==> src/rtl/cic_pack_pkg.sv <==
// Shared types and constants for the CIC output packer.
// Word layout, FIFO entry bundle and packer FSM states.
package cic_pack_pkg;

  localparam int HALF_W = 16;
  localparam int WORD_W = 32;

  localparam logic [HALF_W-1:0] PAD_HI = 16'h0000;

  typedef struct packed {
    logic              last;
    logic [WORD_W-1:0] data;
  } fifo_entry_t;

  typedef enum logic [1:0] {
    ST_EVEN,
    ST_ODD,
    ST_FLUSH_WAIT
  } pack_state_e;

endpackage

==> src/rtl/axis_fifo_2deep.sv <==
// Two-entry AXI-stream skid buffer with occupancy count.
// Head entry always lives in e0_q; the caller never pushes into a full FIFO.
module axis_fifo_2deep
  import cic_pack_pkg::*;
(
  input  logic        clk,
  input  logic        async_reset_n,
  input  logic        push,
  input  fifo_entry_t push_entry,
  input  logic        pop_ready,
  output logic        out_valid,
  output fifo_entry_t out_entry,
  output logic [1:0]  count
);

  fifo_entry_t e0_q;
  fifo_entry_t e1_q;
  logic [1:0]  cnt_q;
  logic        pop;

  assign out_valid = (cnt_q != 2'd0);
  assign pop       = out_valid & pop_ready;
  assign out_entry = out_valid ? e0_q : '0;
  assign count     = cnt_q;

  always_ff @(posedge clk or negedge async_reset_n) begin
    if (!async_reset_n) begin
      e0_q  <= '0;
      e1_q  <= '0;
      cnt_q <= 2'd0;
    end else begin
      unique case ({push, pop})
        2'b10: begin
          if (cnt_q == 2'd0) e0_q <= push_entry;
          else               e1_q <= push_entry;
          cnt_q <= cnt_q + 2'd1;
        end
        2'b01: begin
          e0_q  <= e1_q;
          cnt_q <= cnt_q - 2'd1;
        end
        2'b11: begin
          if (cnt_q == 2'd1) begin
            e0_q <= push_entry;
          end else begin
            e0_q <= e1_q;
            e1_q <= push_entry;
          end
        end
        default: ;
      endcase
    end
  end

endmodule

==> src/rtl/cic_out_packer.sv <==
// Packs sign-extended CIC samples two per word and frames them with tlast.
// Flush closes a partial frame; it waits in FLUSH_WAIT while the FIFO is full.
module cic_out_packer
  import cic_pack_pkg::*;
#(
  parameter int DATA_WIDTH = 13,
  parameter int LEN_WIDTH  = 16
) (
  input  logic                  clk,
  input  logic                  async_reset_n,
  input  logic [LEN_WIDTH-1:0]  frame_len,
  input  logic                  flush,
  input  logic                  s_axis_tvalid,
  input  logic [DATA_WIDTH-1:0] s_axis_tdata,
  output logic                  s_axis_tready,
  output logic                  m_axis_tvalid,
  output logic [WORD_W-1:0]     m_axis_tdata,
  output logic                  m_axis_tlast,
  input  logic                  m_axis_tready,
  output logic [LEN_WIDTH-1:0]  frame_count
);

  pack_state_e          state_q, state_d;
  logic                 half_q, half_d;
  logic [HALF_W-1:0]    low_q, low_d;
  logic [LEN_WIDTH-1:0] word_cnt_q, word_cnt_d;
  logic [LEN_WIDTH-1:0] len_q, len_d;
  logic [LEN_WIDTH-1:0] frame_count_q;
  logic                 rdy_q;

  logic                 push;
  fifo_entry_t          push_entry;
  fifo_entry_t          head;
  logic                 fifo_valid;
  logic [1:0]           fifo_cnt;
  logic [1:0]           cnt_nxt;

  logic                 acc, pop, space;
  logic                 flush_req, do_flush, pend_d;
  logic                 complete, pad, term, first;
  logic [HALF_W-1:0]    samp_ext;
  logic [LEN_WIDTH-1:0] len_eff;
  logic                 frame_end;

  assign samp_ext = HALF_W'($signed(s_axis_tdata));

  // A new frame takes its length from frame_len; 0 means 1.
  assign len_eff = (word_cnt_q != '0) ? len_q :
                   (frame_len == '0) ? LEN_WIDTH'(1) : frame_len;
  assign frame_end = (word_cnt_q == len_eff - LEN_WIDTH'(1));

  assign acc       = s_axis_tvalid & rdy_q;
  assign pop       = fifo_valid & m_axis_tready;
  assign space     = (fifo_cnt != 2'd2) | pop;
  assign flush_req = flush | (state_q == ST_FLUSH_WAIT);
  assign do_flush  = flush_req & space;

  assign complete = acc & half_q;
  assign pad      = do_flush & (half_q ^ acc);
  assign term     = do_flush & ~half_q & ~acc
                  & (word_cnt_q != '0);
  assign first    = acc & ~half_q & ~do_flush;

  always_comb begin
    push       = 1'b0;
    push_entry = '0;
    half_d     = half_q;
    low_d      = low_q;
    word_cnt_d = word_cnt_q;
    len_d      = len_q;
    pend_d     = flush_req & ~space;
    unique case (1'b1)
      complete: begin
        push            = 1'b1;
        push_entry.data = {samp_ext, low_q};
        push_entry.last = frame_end | do_flush;
        half_d          = 1'b0;
        if (word_cnt_q == '0) len_d = len_eff;
        word_cnt_d = push_entry.last ? '0
                   : word_cnt_q + LEN_WIDTH'(1);
      end
      pad: begin
        push            = 1'b1;
        push_entry.data = {PAD_HI, half_q ? low_q : samp_ext};
        push_entry.last = 1'b1;
        half_d          = 1'b0;
        word_cnt_d      = '0;
      end
      term: begin
        push            = 1'b1;
        push_entry.last = 1'b1;
        word_cnt_d      = '0;
      end
      first: begin
        low_d  = samp_ext;
        half_d = 1'b1;
      end
      default: ;
    endcase
    cnt_nxt = fifo_cnt + 2'(push) - 2'(pop);
    state_d = pend_d ? ST_FLUSH_WAIT
            : half_d ? ST_ODD : ST_EVEN;
  end

  always_ff @(posedge clk or negedge async_reset_n) begin
    if (!async_reset_n) begin
      state_q       <= ST_EVEN;
      half_q        <= 1'b0;
      low_q         <= '0;
      word_cnt_q    <= '0;
      len_q         <= '0;
      rdy_q         <= 1'b0;
      frame_count_q <= '0;
    end else begin
      state_q    <= state_d;
      half_q     <= half_d;
      low_q      <= low_d;
      word_cnt_q <= word_cnt_d;
      len_q      <= len_d;
      rdy_q      <= (cnt_nxt != 2'd2) & ~pend_d;
      if (pop & head.last)
        frame_count_q <= frame_count_q + LEN_WIDTH'(1);
    end
  end

  axis_fifo_2deep u_fifo (
    .clk          (clk),
    .async_reset_n(async_reset_n),
    .push         (push),
    .push_entry   (push_entry),
    .pop_ready    (m_axis_tready),
    .out_valid    (fifo_valid),
    .out_entry    (head),
    .count        (fifo_cnt)
  );

  assign s_axis_tready = rdy_q;
  assign m_axis_tvalid = fifo_valid;
  assign m_axis_tdata  = head.data;
  assign m_axis_tlast  = head.last;
  assign frame_count   = frame_count_q;

endmodule

==> config.mk <==
export PLATFORM = ihp-sg13g2
export DESIGN_NAME = cic_out_packer
export DESIGN_NICKNAME = d
export VERILOG_FILES = /design/src/rtl/cic_pack_pkg.sv /design/src/rtl/axis_fifo_2deep.sv /design/src/rtl/cic_out_packer.sv
export SDC_FILE = /design/constraint.sdc
export NUM_CORES = 1
export LEC_CHECK = 0
export BUFFER_PORTS_ARGS = -buffer_cell sg13g2_buf_4
export CORE_AREA = 22 22 181 184
export CTS_BUF_LIST = sg13g2_buf_4 sg13g2_buf_8
export CTS_CLUSTER_DIAMETER = 80
export CTS_CLUSTER_SIZE = 6
export DETAILED_ROUTE_END_ITERATION = 8
export DIE_AREA = 0 0 203 206
export PLACE_DENSITY_LB_ADDON = 0.08
export RECOVER_POWER = 50
export REMOVE_ABC_BUFFERS = 1
export SLEW_MARGIN = 20
export SYNTH_ARGS = -nofsm -noshare
export SYNTH_HDL_FRONTEND = slang
export SYNTH_SLANG_ARGS = --single-unit
==> constraint.sdc <==
create_clock -name clk -period 3.15 [get_ports clk]
set_input_delay 0.63 -clock clk [delete_from_list [all_inputs] [get_ports clk]]
set_output_delay 0.63 -clock clk [all_outputs]
set_load 0.005 [all_outputs]
# Word-level counts from Yosys, hierarchy flattened
# Cells that the tools add are included.
# W data, S select, Z words.
# totals
reg_bits	133
output_inout_bits	51
input_bits	34
word_cells	86
# op_classes
n_reduce_logical	15
n_addsub	7
n_bitwise	22
mux	19
eq_ne	11
# ops
op	n
$mux W33	5
$pmux W33 S3	1
$pmux W33 S2	1
$mux W16	4
$pmux W32 S2	1
$add A16 B1 Y16 const B	2
$logic_not A16 Y1	2
$pmux W16 S2	1
$eq A16 B16 Y1	1
$reduce_bool A16 Y1	1
$sub A16 B1 Y16 const B	1
$and A1 B1 Y1	13
$ne A2 B2 Y1 const B	4
$reduce_bool A2 Y1	4
$eq A2 B2 Y1 const B	3
$not A1 Y1	5
$eq A2 B1 Y1 const B	2
$pmux W1 S2	2
$pmux W2 S2	1
$reduce_and A2 Y1	2
$reduce_or A2 Y1	2
$or A1 B1 Y1	3
$reduce_and A3 Y1	1
$reduce_bool A3 Y1	1
other kinds (10)	11

# Logic depth before layout (Yosys ltp)
# Gate-level depths: netlist of run 1.
# depth
ltp_word	13
mapped_depth	14
mapped_depth_nobuf	9

# Modules after synthesis
# Synthesis of run 1 repeated with hierarchy kept, for this count alone.
# unflattened
hier_cells	916
area_unflattened_um2	15415.0
# modules_own_cells
mod	instances	cells_per_inst	area_per_inst_um2
axis_fifo_2deep	1	460	7813.4
cic_out_packer	1	456	7601.6

# Worst setup path before layout of run 1
# Ideal clock, no wire load.
# synth_path
path_type	input -> register
startpoint	in m_axis_tready
endpoint	reg frame_count_q[15] (netlist: frame_count[15])
required_ns	3.028
slack_ns	0.945
stages	11
setup_time_ns	0.122
t_arrival_ns	2.082
cell_sequence	buf_1 nand3_1 nor3_1 and3_1 buf_1 nand4_1 nor2_1 and4_1 and3_1 nand3_1 xnor2_1
# synth_between
elab_chain_cells	2
# synth_lines
item	line	source
start: declaration	cic_out_packer.sv:19	input logic m_axis_tready,
$and A1 B1 Y1	cic_out_packer.sv:53	assign pop = fifo_valid & m_axis_tready;
$and A1 B1 Y1	cic_out_packer.sv:121	if (pop & head.last)
end signal: assignment	cic_out_packer.sv:122	frame_count_q <= frame_count_q + LEN_WIDTH'(1);
end: declaration	cic_out_packer.sv:28	logic [LEN_WIDTH-1:0] frame_count_q;
# Every way passes these cells.
# A chain may end at the register's enable or synchronous reset.

# Final worst setup path of run 1
# layout_path
startpoint	reg word_cnt_q[6]
endpoint	reg u_fifo.e1_q[32] (netlist name)
# layout_between
elab_chain_cells	8
word_cells_on_any_way	19
classes_between	1 x add/sub; 5 x eq/ne; 6 x mux; 2 x bitwise; 5 x reduce/logical
# layout_lines
item	line	source
start: declaration	cic_out_packer.sv:26	logic [LEN_WIDTH-1:0] word_cnt_q, word_cnt_d;
start signal: assignment	cic_out_packer.sv:118	word_cnt_q <= word_cnt_d;
$reduce_bool A16 Y1	cic_out_packer.sv:48, cic_out_packer.sv:61	
$mux W16	cic_out_packer.sv:48	assign len_eff = (word_cnt_q != '0) ? len_q :
$sub A16 B1 Y16	cic_out_packer.sv:50	assign frame_end = (word_cnt_q == len_eff - LEN_WIDTH'(1));
$eq A16 B16 Y1	cic_out_packer.sv:50	
$or A1 B1 Y1	cic_out_packer.sv:76	push_entry.last = frame_end | do_flush;
$pmux W1 S2	cic_out_packer.sv:72	unique case (1'b1)
$mux W33 (on tied branches)	axis_fifo_2deep.sv:43, axis_fifo_2deep.sv:34	
$pmux W33 S2	axis_fifo_2deep.sv:32	unique case ({push, pop})
end signal: assignment	axis_fifo_2deep.sv:35	else e1_q <= push_entry;
end signal: assignment	axis_fifo_2deep.sv:47	e1_q <= push_entry;
end: declaration	axis_fifo_2deep.sv:17	fifo_entry_t e1_q;
# Parallel ways exist; a longest one is shown, timed or not. The select of a mux whose other input is x is not followed.

==> results of run 1 <==
## flip-flops by register name, indices dropped and copies added (netlist names)
signal	cells
word_cnt_q	16
frame_count	16
half_q	1
low_q	13
u_fifo.count	2
u_fifo.e0_q	27
s_axis_tready	1
state_q	2
len_q	16
u_fifo.e1_q	27
## stage by stage
| step | utilization [%] | hold slack (ns) |
|---|---|---|
| after floorplan | - | 0.263 |
| after global placement | 52.8 | 0.273 |
| after detailed placement | 52.8 | 0.277 |
| after CTS | 57.5 | 0.283 |
| after global routing | 57.4 | 0.293 |
| final | 57.4 | 0.280 |
## power groups by stage
| stage | sequential (W) | combinational [W] | clock (W) |
|---|---|---|---|
| final | 0.00308 | 0.00199 | 0.00167 |
| after global routing | 0.00313 | 0.00220 | 0.00177 |
| after CTS | 0.00309 | 0.00202 | 0.00169 |
| after detailed placement | 0.00310 | 0.00200 | 0 |
| after global placement | 0.00309 | 0.00196 | 0 |
| after floorplan | 0.00304 | 0.00123 | 0 |
## placed cells by master, fill, tap and decap left out, drive strengths merged
master and n:
a21o 18, or3 5, and4 7, nor2b 4, xnor2 25, inv 23, or4 18, xor2 11
dlygate4sd2 18, and3 6, a221oi 2, mux2 45, nand3 30, a22oi 34, nor3 16, nand4 10
and2 30, a21oi 50, buf 190, nor4 10, nand3b 2, nand2b 4, o21ai 55, nand2 76
nor2 61, dfrbpq 121, or2 1
## final timing paths
check | start | end | slack, ns
max reg2reg | word_cnt_q[6] | u_fifo.e1_q[32] | 0.63
min reg2reg | u_fifo.e1_q[24] | u_fifo.e1_q[24] | 0.28
max in group asynchronous | async_reset_n | word_cnt_q[8] | 1.74
min in group asynchronous | async_reset_n | u_fifo.e1_q[30] | 0.59
min | u_fifo.e1_q[24] | u_fifo.e1_q[24] | 0.28
max | word_cnt_q[6] | u_fifo.e1_q[32] | 0.63
## area by class of cell
| cell class | count | area, sq um | share of cell area, % |
|---|---|---|---|
| inverter | 16 | 87.1 | 0.601 |
| timing repair buffer | 159 | 1760 | 12.1 |
| sequential | 121 | 5930 | 40.9 |
| clock inverter | 7 | 38.1 | 0.263 |
| multi-input combinational | 520 | 5520 | 38.1 |
| clock buffer | 49 | 1160 | 7.98 |
## critical path, cell delays in order, from the launching register on
cell	delay [ns]
dfrbpq_1	0.26
nor4_2	0.21
nand4_1	0.40
buf_1	0.21
mux2_1	0.17
xor2_1	0.18
and3_1	0.16
o21ai_1	0.06
a221oi_1	0.25
buf_1	0.23
a21o_1	0.17
mux2_1	0.09
## kinds of logic (layout without fill, tap and decap cells)
family / Yosys count / count (layout) / share of synthesized area (%)
buf+inv: 86 / 231 / 7.75
simple gates: 280 / 280 / 20.9
xor+xnor: 36 / 36 / 4.21
compound gates: 159 / 159 / 12.8
mux: 45 / 45 / 6.62
flops: 121 / 121 / 47.7
## metal layers
layer / wire length, um / GRT usage (%) / up-vias
Metal3: 11900 / 13.8 / 126
Metal2: 11900 / 18.0 / 2610
Metal4: 498 / 0.0214 / 6
Metal1: - / - / 2919
Metal5: 23 / 0 / -
==> impl_metrics.sql, run 1 <==
INSERT INTO impl_metrics (metric_group, metric, value, unit) VALUES
('cells_and_area', 'finish.net_count', '901', ''),
('global_routing', 'first_global_vias', '5736', ''),
('cells_and_area', 'stdcell_count', '872', ''),
('synthesis', 'postSynthRegisterBits', '121', ''),
('drt', 'ant_nets', '0', ''),
('place', 'place.gp.congestion', '0.545', ''),
('drt', 'drt_drc_violations_left', '0', ''),
('setup_path', 'setup.worst_path.start_class', 'register', ''),
('power', 'vdd_drop_max', '4450', 'uV'),
('place', 'place_area', '13300', 'sq um'),
('power', 'leakage', '770', 'nW'),
('sta', 'drv_fanout', '1', ''),
('sta', 'period_needed', '2.52', 'ns'),
('floorplan', 'core_area', '25200', 'sq um'),
('synthesis', 'synth.top_cells.by_count', 'dfrbpq_1, nand2_1, nor2_1, o21ai_1, a21oi_1', ''),
('sta', 'total_negative_slack', '0', 'ns'),
('sta', 'setup-violations-final', '0', ''),
('clock_tree', 'clock_path_buffers', '3', ''),
('global_routing', 'grt_pass1_wl', '38000', 'um'),
('clock_tree', 'hold_buffers', '0', ''),
('cells_and_area', 'layout-area-overhead-vs-synth', '16.7', '%'),
('synthesis', 'synth-warning-count', '1', ''),
('drt', 'route.detailed.wl_per_inst', '27.9', 'um'),
('setup_path', 'critical_path_required', '3.33', 'ns'),
('floorplan', 'die_y', '206', 'um'),
('setup_path', 'critical_path.endpoint_type', 'register', ''),
('power', 'power_report.internal_total', '0.00497', 'W'),
('drt', 'final_routed_wirelength_across_all_metal_layers', '24400', 'um'),
('synthesis', 'post_synth_instance_area', '12400', 'sq um'),
('power', 'total_power_draw', '0.00674', 'W'),
('cells_and_area', 'layout-drive-gt1-share', '15.0', '%'),
('sta', 'timing_hold_violations_final', '0', ''),
('drt', 'drtIter0Drc', '268', ''),
('synthesis', 'yosys_most_used_dff', 'dfrbpq_1', ''),
('status', 'status', 'finished, violations left', ''),
('floorplan', 'start_util', '49.2', '%'),
('synthesis', 'syn_inst_count', '727', ''),
('setup_path', 'worst_r2r_path_depth', '11', ''),
('cells_and_area', 'nFillCells', '1336', ''),
('global_routing', 'grt_overflow', '0', ''),
('setup_path', 'worst-setup-path-type', 'reg -> reg', ''),
('global_routing', 'grt_util_all_layers', '7.85', '%'),
('power', 'seq_power_share', '45.7', '%'),
('synthesis', 'yosysTopAreaCellShare', '47.7', '%'),
('synthesis', 'synth.lib_cells_used.distinct', '37', ''),
('power', 'power-per-cell-area', '466', 'nW/um^2'),
('global_routing', 'antenna_found_initial', '0', ''),
('sta', 'worst_slew_pin_slew', '0.729', 'ns'),
('floorplan', 'floorplan.io_pins', '85', ''),
('floorplan', 'dieWidth', '203', 'um'),
('clock_tree', 'cts_root_buffer', 'buf_8', ''),
('sta', 'slew_viol_final', '0', ''),
('clock_tree', 'tritoncts', 'built', ''),
('flow_run', 'cap_violations', '0', ''),
('sta', 'clock_skew', '0.00506', 'ns'),
('drt', 'via_count', '5661', ''),
('setup_path', 'cp.arrival', '2.70', 'ns'),
('synthesis', 'synth_area_per_cell', '17.1', 'sq um'),
('synthesis', 'synth.most_common_cell', 'dfrbpq_1', ''),
('place', 'post-place-cells', '816', ''),
('synthesis', 'synthTopCellsByArea', 'dfrbpq_1, mux2_1, nand2_1', ''),
('sta', 'min_period_over_period', '79.9', '%'),
('sta', 'slew-limit-headroom', '70.9', '%'),
('drt', 'route.detailed.vias_per_inst', '6.49', ''),
('global_routing', 'grt_start_max_net_pins', '17', ''),
('hold_path', 'worst_hold_path_type', 'reg -> reg', ''),
('sta', 'final_critical_path_setup_slack', '0.634', 'ns'),
('synthesis', 'synth_top_cell_by_area', 'dfrbpq_1', ''),
('synthesis', 'synth_seq_area_share', '47.7', '%'),
('status', 'violations', 'max-fanout violations', ''),
('power', 'combPwrFrac', '29.5', '%');
No activity file was read; power rests on OpenSTA's default activity.
==> inputs of run 2 (changes only) <==
--- a/config.mk
+++ b/config.mk
@@ -5,13 +5,14 @@
 export SDC_FILE = /design/constraint.sdc
 export NUM_CORES = 1
 export LEC_CHECK = 0
+export ABC_AREA = 1
 export BUFFER_PORTS_ARGS = -buffer_cell sg13g2_buf_4
-export CORE_AREA = 22 22 181 184
+export CORE_AREA = 22 22 177 180
 export CTS_BUF_LIST = sg13g2_buf_4 sg13g2_buf_8
 export CTS_CLUSTER_DIAMETER = 80
 export CTS_CLUSTER_SIZE = 6
 export DETAILED_ROUTE_END_ITERATION = 8
-export DIE_AREA = 0 0 203 206
+export DIE_AREA = 0 0 199 202
 export PLACE_DENSITY_LB_ADDON = 0.08
 export RECOVER_POWER = 50
 export REMOVE_ABC_BUFFERS = 1
==> constraint.sdc (replaced) <==
create_clock -name clk -period 2.3 [get_ports clk]
set_input_delay 0.46 -clock clk [delete_from_list [all_inputs] [get_ports clk]]
set_output_delay 0.46 -clock clk [all_outputs]
set_load 0.005 [all_outputs]
==> impl_metrics.sql, run 2 <==
INSERT INTO impl_metrics (metric_group, metric, value, unit) VALUES
('status', 'status', 'finished, violations left', ''),
('status', 'violations', 'max-fanout violations, negative setup slack', ''),
('floorplan', 'num_tap_cells', '0', ''),
('sta', 'slew-limit-headroom', '88.6', '%'),
('place', 'worst_slack_after_detailed_placement', '-0.155', 'ns'),
('cells_and_area', 'layout-drive-gt1-share', '18.6', '%'),
('sta', 'hold-worst-slack', '0.284', 'ns'),
('global_routing', 'grt_start_max_net_pins', '17', ''),
('sta', 'final_critical_path_setup_slack', '-0.0882', 'ns'),
('synthesis', 'dominant_combinational_cell_family_by_area_after_synthesis', 'simple AND/OR/NAND/NOR gates', ''),
('sta', 'setup-violations-final', '18', ''),
('global_routing', 'grt_util_all_layers', '8.14', '%'),
('drt', 'drt_pre_antenna_iters', '4', ''),
('clock_tree', 'clk_pin_slew_worst_paths', '0.02', 'ns'),
('floorplan', 'dieArea', '40200', 'sq um'),
('synthesis', 'synth_area_per_cell', '14.7', 'sq um'),
('cells_and_area', 'count_of_antenna_diodes_in_the_layout', '0', ''),
('place', 'detailedPlacementHpwl', '18200', 'um'),
('drt', 'drtIter0Drc', '301', ''),
('clock_tree', 'clock_path_buffers', '3', ''),
('hold_path', 'min_delay_path_depth', '1', ''),
('sta', 'timing_hold_violations_final', '0', ''),
('cells_and_area', 'most_used_cells_in_the_layout_excluding_fill_and_tap_cells', 'buf_1, nand2_1, dfrbpq_1', ''),
('floorplan', 'start_util', '49.4', '%'),
('sta', 'clock_skew', '0.00595', 'ns'),
('synthesis', 'post_synth_mux_area_share', '2.00', '%'),
('power', 'combPwrFrac', '35.7', '%'),
('clock_tree', 'worstSkewPairLatency', '0.30', 'ns'),
('synthesis', 'synthSimpleGateAreaFrac', '23.8', '%'),
('clock_tree', 'tritoncts', 'built', ''),
('synthesis', 'synth_top_cell_by_area', 'dfrbpq_1', ''),
('drt', 'via_count', '5940', ''),
('synthesis', 'synth.most_common_cell', 'nand2_1', ''),
('setup_path', 'setup.worst_path.start_class', 'register', ''),
('setup_path', 'worst-setup-path-type', 'reg -> reg', ''),
('sta', 'min_period_over_period', '104', '%'),
('sta', 'worst_slew_pin_slew', '0.287', 'ns'),
('floorplan', 'floorplan.io_pins', '85', ''),
('floorplan', 'dieWidth', '199', 'um'),
('synthesis', 'synthTopCellsByArea', 'dfrbpq_1, nand2_1, nor2_1', ''),
('place', 'place.gp.congestion', '0.511', ''),
('drt', 'route.detailed.vias_per_inst', '5.55', ''),
('power', 'seq_power_share', '41.5', '%'),
('place', 'post-place-cells', '989', ''),
('setup_path', 'timing.critical_path.fanout_max', '6', ''),
('hold_path', 'worst_hold_path_type', 'reg -> reg', ''),
('power', 'power_switching_share', '29.4', '%'),
('synthesis', 'synth-warning-count', '1', ''),
('floorplan', 'core_area', '24000', 'sq um'),
('power', 'power.clock.fraction', '22.8', '%'),
('synthesis', 'synth-xor-area-share', '4.42', '%'),
('floorplan', 'row_count', '41', ''),
('power', 'switching_power', '0.00294', 'W'),
('drt', 'drt_drc_violations_left', '0', ''),
('sta', 'fmaxAchievable', '419', 'MHz'),
('power', 'power-per-cell-area', '656', 'nW/um^2'),
('clock_tree', 'cts_inserted_buffers', '49', ''),
('sta', 'grt_setup_unrepaired', 'true', ''),
('synthesis', 'synth_compound_area_share', '12.5', '%'),
('clock_tree', 'cts.htree.levels', '5', ''),
('drt', 'route.detailed.wl_per_inst', '22.4', 'um'),
('global_routing', 'grt_overflow', '0', ''),
('global_routing', 'antenna_found_initial', '0', ''),
('global_routing', 'first_global_vias', '6248', ''),
('power', 'power_report.internal_total', '0.00709', 'W'),
('setup_path', 'critical_path.endpoint_type', 'register', ''),
('setup_path', 'r2r_setup_slk', '-0.09', 'ns'),
('power', 'leakage', '635', 'nW'),
('clock_tree', 'hold_buffers', '0', ''),
('sta', 'drv_fanout', '1', ''),
('setup_path', 'critical_path_required', '2.49', 'ns'),
('setup_path', 'cp.arrival', '2.57', 'ns'),
('cells_and_area', 'stdcell_count', '1070', ''),
('global_routing', 'grt_pass1_wl', '39000', 'um'),
('clock_tree', 'cts_root_buffer', 'buf_8', ''),
('synthesis', 'syn_inst_count', '807', ''),
('floorplan', 'die_y', '202', 'um'),
('clock_tree', 'cts_num_sinks', '121', ''),
('cells_and_area', 'layout-area-overhead-vs-synth', '29.4', '%'),
('sta', 'period_needed', '2.39', 'ns'),
('cells_and_area', 'finalCoreUtilization', '63.9', '%'),
('sta', 'total_negative_slack', '-1.17', 'ns'),
('synthesis', 'synth_seq_area_share', '50.1', '%'),
('synthesis', 'post_synth_instance_area', '11800', 'sq um'),
('synthesis', 'yosysTopAreaCellShare', '50.1', '%'),
('drt', 'final_routed_wirelength_across_all_metal_layers', '23900', 'um'),
('setup_path', 'worst_r2r_path_depth', '24', ''),
('synthesis', 'yosys_most_used_dff', 'dfrbpq_1', ''),
('synthesis', 'synth.top_cells.by_count', 'nand2_1, dfrbpq_1, nor2_1, inv_1, o21ai_1', ''),
('place', 'buffer_ports.inserted', '84', ''),
('sta', 'slew_viol_final', '0', ''),
('synthesis', 'synth.lib_cells_used.distinct', '28', ''),
('synthesis', 'postSynthRegisterBits', '121', ''),
('drt', 'ant_nets', '0', ''),
('cells_and_area', 'reg.largest.list', 'u_fifo.e0_q: 27 flops, u_fifo.e1_q: 27 flops', ''),
('power', 'vdd_drop_max', '13400', 'uV'),
('cells_and_area', 'mostFrequentLayoutCell', 'buf_1', ''),
('flow_run', 'cap_violations', '0', ''),
('cells_and_area', 'finish.net_count', '1099', '');
[run 2: changes by cell type after synthesis, sizes merged, moves of 7 or more]
cell	change
nor4	-9
nand3	-9
nor2b	+7
inv	+82
or4	-18
nor2	+62
and4	-7
mux2	-32
nand2b	+20
a21o	-12
nand2	+61
and2	-29
buf	-28
[run 2: through the flow]
stage	instance area, sq um	power [W]
global route	15300	0.0107
floorplan	11500	0.00605
detailed placement	13800	0.00753
global placement	13800	0.00745
CTS	15100	0.00993
finish	15300	0.0100
[run 2: logic make-up after synthesis]
family,after synthesis
multiplexers,13
AO/OA/AOI/OAI,152
AND/OR/NAND/NOR,346
flip-flops,121
buffers and inverters,139
XOR/XNOR,36
[run 2: critical path, stage by stage, from the launching register on]
cell	delay, ns
dfrbpq_2	0.19
nor2_2	0.07
nand2_2	0.06
nor2_2	0.11
nand2_2	0.11
o21ai_1	0.20
nand4_1	0.23
nor3_2	0.16
buf_1	0.12
nand3_1	0.09
nand2_1	0.07
xnor2_1	0.10
nand2_2	0.07
nor2_2	0.05
nand2_1	0.05
nor2_1	0.05
nand2_1	0.08
nor2_2	0.05
nand3_1	0.09
nand2_2	0.05
nand2_2	0.07
buf_1	0.09
nand2_1	0.03
nand2_1	0.05
nand2_1	0.03
[run 2: worst paths after layout]
check / from / endpoint
setup / recovery: word_cnt_q[2] / u_fifo.e0_q[32]
hold / removal: frame_count[14] / frame_count[14]
setup reg to reg: word_cnt_q[2] / u_fifo.e0_q[32]
hold reg to reg: frame_count[14] / frame_count[14]
max in group asynchronous: async_reset_n / word_cnt_q[6]
min in group asynchronous: async_reset_n / low_q[3]
[run 2: final cells by class]
class | count | area [sq um]
Multi-Input combinational cell | 547 | 5150
Clock inverter | 7 | 38.1
Inverter | 98 | 544
Timing Repair Buffer | 248 | 2480
Clock buffer | 49 | 1160
Sequential cell | 121 | 5930
Fill cell | 1267 | 8650
[run 2: power groups by stage]
stage / Combinational [W] / Sequential, W / Clock [W]
4_1_cts: 0.00345 / 0.00417 / 0.00231
3_3_place_gp: 0.00329 / 0.00416 / 0
3_5_place_dp: 0.00334 / 0.00419 / 0
5_1_grt: 0.00402 / 0.00421 / 0.00242
2_1_floorplan: 0.00191 / 0.00414 / 0
6_report: 0.00358 / 0.00416 / 0.00228
[run 2: repair_timing]
item	4_1_cts	5_1_grt
gates cloned	0	0
hold endpoints to repair	0	0
pin swaps	6	22
endpoints found under the setup margin	14	44
resized for setup	7	29
setup buffers	16	9
[run 2: routing by layer]
layer / GRT usage [%] / wire (um) / up-vias
Metal2: 19.8 / 13000 / 2625
Metal5: 0 / 0 / -
Metal3: 13.3 / 10400 / 88
Metal4: 0.120 / 451 / 0
Metal1: - / - / 3227
==> inputs of run 3 (changes only) <==
--- a/config.mk
+++ b/config.mk
@@ -7,12 +7,14 @@
 export LEC_CHECK = 0
 export ABC_AREA = 1
 export BUFFER_PORTS_ARGS = -buffer_cell sg13g2_buf_4
-export CORE_AREA = 22 22 177 180
+export CELL_PAD_IN_SITES_DETAIL_PLACEMENT = 1
+export CELL_PAD_IN_SITES_GLOBAL_PLACEMENT = 1
+export CORE_AREA = 22 22 191 194
 export CTS_BUF_LIST = sg13g2_buf_4 sg13g2_buf_8
 export CTS_CLUSTER_DIAMETER = 80
 export CTS_CLUSTER_SIZE = 6
 export DETAILED_ROUTE_END_ITERATION = 8
-export DIE_AREA = 0 0 199 202
+export DIE_AREA = 0 0 213 216
 export PLACE_DENSITY_LB_ADDON = 0.08
 export RECOVER_POWER = 50
 export REMOVE_ABC_BUFFERS = 1
==> impl_metrics.sql, run 3 (synthesis gave the netlist of run 2 again) <==
INSERT INTO impl_metrics (metric_group, metric, value, unit) VALUES
('power', 'total_power_draw', '0.0102', 'W'),
('setup_path', 'cp.arrival', '2.65', 'ns'),
('drt', 'final_routed_wirelength_across_all_metal_layers', '27500', 'um'),
('sta', 'setup-violations-final', '18', ''),
('drt', 'drt_pre_antenna_iters', '5', ''),
('clock_tree', 'worstSkewPairLatency', '0.31', 'ns'),
('global_routing', 'grtUsagemetal4', '0.0190', '%'),
('setup_path', 'critical_path_required', '2.47', 'ns'),
('setup_path', 'crit_path_top_delay_cell', 'dfrbpq_2', ''),
('sta', 'min_period_over_period', '108', '%'),
('cells_and_area', 'multi_input_comb_area', '5170', 'sq um'),
('clock_tree', 'clk_pin_slew_worst_paths', '0.02', 'ns'),
('global_routing', 'globalRoute.busiestLayer', 'Metal2', ''),
('drt', 'drtIter0Drc', '290', ''),
('global_routing', 'grt_util_all_layers', '8.05', '%'),
('global_routing', 'grt_start_max_net_pins', '17', ''),
('clock_tree', 'tritoncts', 'built', ''),
('drt', 'via_count', '6145', ''),
('setup_path', 'critical_path.most_common_cell', 'nand2_2', ''),
('floorplan', 'die_y', '216', 'um'),
('power', 'power-per-cell-area', '664', 'nW/um^2'),
('cells_and_area', 'finish.net_count', '1097', ''),
('hold_path', 'worst_hold_path_type', 'reg -> reg', ''),
('clock_tree', 'cts_inserted_buffers', '49', ''),
('drt', 'route.detailed.vias_per_inst', '5.75', ''),
('sta', 'fmaxAchievable', '404', 'MHz'),
('power', 'leakage', '819', 'nW'),
('cells_and_area', 'most_used_cells_in_the_layout_excluding_fill_and_tap_cells', 'buf_1, nand2_1, dfrbpq_1', ''),
('flow_run', 'cap_violations', '0', ''),
('clock_tree', 'cts_num_sinks', '121', ''),
('cells_and_area', 'mostFrequentLayoutCell', 'buf_1', ''),
('floorplan', 'row_count', '45', ''),
('place', 'buffer_ports.inserted', '84', ''),
('clock_tree', 'cts_root_buffer', 'buf_8', ''),
('floorplan', 'dieArea', '46000', 'sq um'),
('sta', 'worst_slew_pin_slew', '0.418', 'ns'),
('setup_path', 'timing.critical_path.fanout_max', '6', ''),
('cells_and_area', 'nFillCells', '1992', ''),
('clock_tree', 'cts.htree.levels', '5', ''),
('sta', 'timing_hold_violations_final', '0', ''),
('global_routing', 'grt_pass1_wl', '43300', 'um'),
('floorplan', 'dieWidth', '213', 'um'),
('sta', 'hold-worst-slack', '0.281', 'ns'),
('sta', 'period_needed', '2.47', 'ns'),
('hold_path', 'min_delay_path_depth', '1', ''),
('sta', 'grt_setup_unrepaired', 'true', ''),
('place', 'detailedPlacementHpwl', '21100', 'um'),
('sta', 'final_critical_path_setup_slack', '-0.173', 'ns'),
('setup_path', 'worst_r2r_path_depth', '26', ''),
('place', 'place.gp.congestion', '0.512', ''),
('place', 'worst_slack_after_detailed_placement', '-0.324', 'ns'),
('sta', 'total_negative_slack', '-2.70', 'ns'),
('power', 'vdd_drop_max', '6920', 'uV'),
('floorplan', 'floorplan.io_pins', '85', ''),
('global_routing', 'first_global_vias', '6524', ''),
('cells_and_area', 'layout-drive-gt1-share', '19.7', '%'),
('setup_path', 'critical-path-max-stage-delay', '0.19', 'ns'),
('global_routing', 'grt_util_metal2', '21.8', '%'),
('status', 'status', 'finished, violations left', ''),
('place', 'place_area', '13900', 'sq um'),
('sta', 'clock_skew', '0.0117', 'ns'),
('floorplan', 'core_area', '28700', 'sq um'),
('clock_tree', 'clock_path_buffers', '3', ''),
('drt', 'route.detailed.wl_per_inst', '25.8', 'um'),
('global_routing', 'antenna_found_initial', '0', ''),
('setup_path', 'setup.worst_path.start_class', 'register', ''),
('cells_and_area', 'finish.instance_area', '15400', 'sq um'),
('sta', 'slew_viol_final', '0', ''),
('drt', 'ant_nets', '0', ''),
('floorplan', 'start_util', '41.3', '%'),
('setup_path', 'critical_path.endpoint_type', 'register', ''),
('cells_and_area', 'register_cell_area_after_layout', '5930', 'sq um'),
('sta', 'drv_fanout', '1', ''),
('clock_tree', 'hold_buffers', '0', ''),
('sta', 'slew-limit-headroom', '83.3', '%'),
('setup_path', 'worst-setup-path-type', 'reg -> reg', ''),
('global_routing', 'metal3_usage', '11.4', '%'),
('global_routing', 'grt_overflow', '0', ''),
('floorplan', 'num_tap_cells', '0', ''),
('drt', 'drt_drc_violations_left', '0', ''),
('cells_and_area', 'count_of_antenna_diodes_in_the_layout', '0', ''),
('cells_and_area', 'reg.largest.list', 'u_fifo.e0_q: 27 flops, u_fifo.e1_q: 27 flops', ''),
('cells_and_area', 'layout-area-overhead-vs-synth', '30.2', '%'),
('status', 'violations', 'max-fanout violations, negative setup slack', '');
[run 3: changes by cell type in the layout (fill, tap and decap cells not counted), moves of 2 or more]
cell and delta:
inv_1 +2, inv_2 -2, buf_2 +2, nor2_2 +2
nor2_1 -2, nand2_2 +3, nand2_1 -3, buf_1 -10
dlygate4sd2_1 +3, buf_8 +4
[run 3: stage by stage]
step                      std cells  utilization, %
after floorplan                 766               -
after global placement         1000            48.5
after detailed placement       1000            48.5
after CTS                      1064            53.3
after global routing           1068            53.7
final                          1068            53.7
[run 3: worst max-delay path, delay by kind of cell, from the launching register on]
family | cells | cell delay [ns]
flops | 1 | 0.19
simple gates | 18 | 1.42
compound gates | 1 | 0.10
xor+xnor | 1 | 0.10
buf+inv | 6 | 0.54
[run 3: final timing paths]
kind                            startpoint         endpoint  slack (ns)
min in group asynchronous    async_reset_n  u_fifo.e1_q[22]        0.55
max in group asynchronous    async_reset_n    word_cnt_q[0]        0.98
min                        frame_count[15]  frame_count[15]        0.28
max                          word_cnt_q[2]    word_cnt_q[0]       -0.17
min reg2reg                frame_count[15]  frame_count[15]        0.28
max reg2reg                  word_cnt_q[2]    word_cnt_q[0]       -0.17
[run 3: metal layers]
metal | routed length (um) | vias to the layer above | share of wire, %
Metal5 | 0 | - | 0
Metal4 | 347 | 0 | 1.3
Metal3 | 10900 | 63 | 40
Metal2 | 16300 | 2857 | 59
Metal1 | - | 3225 | -
[run 3: cell type report]
type	instances	area share (%)
sequential	121	38.5
multi-input combinational	547	33.6
timing repair buffer	246	16.6
clock buffer	49	7.51
inverter	98	3.51
clock inverter	7	0.247
[run 3: repair_timing]
item	in CTS	in global routing
setup endpoints to repair	18	18
pin swaps	9	17
setup buffers	9	5
gates resized for setup	22	29
[run 3: power by group]
group / internal (W) / switching, W / total, W
Combinational: 0.00165 / 0.00210 / 0.00375
Sequential: 0.00392 / 0.000243 / 0.00417
Clock: 0.00156 / 0.000746 / 0.00231
Total: 0.00714 / 0.00309 / 0.0102
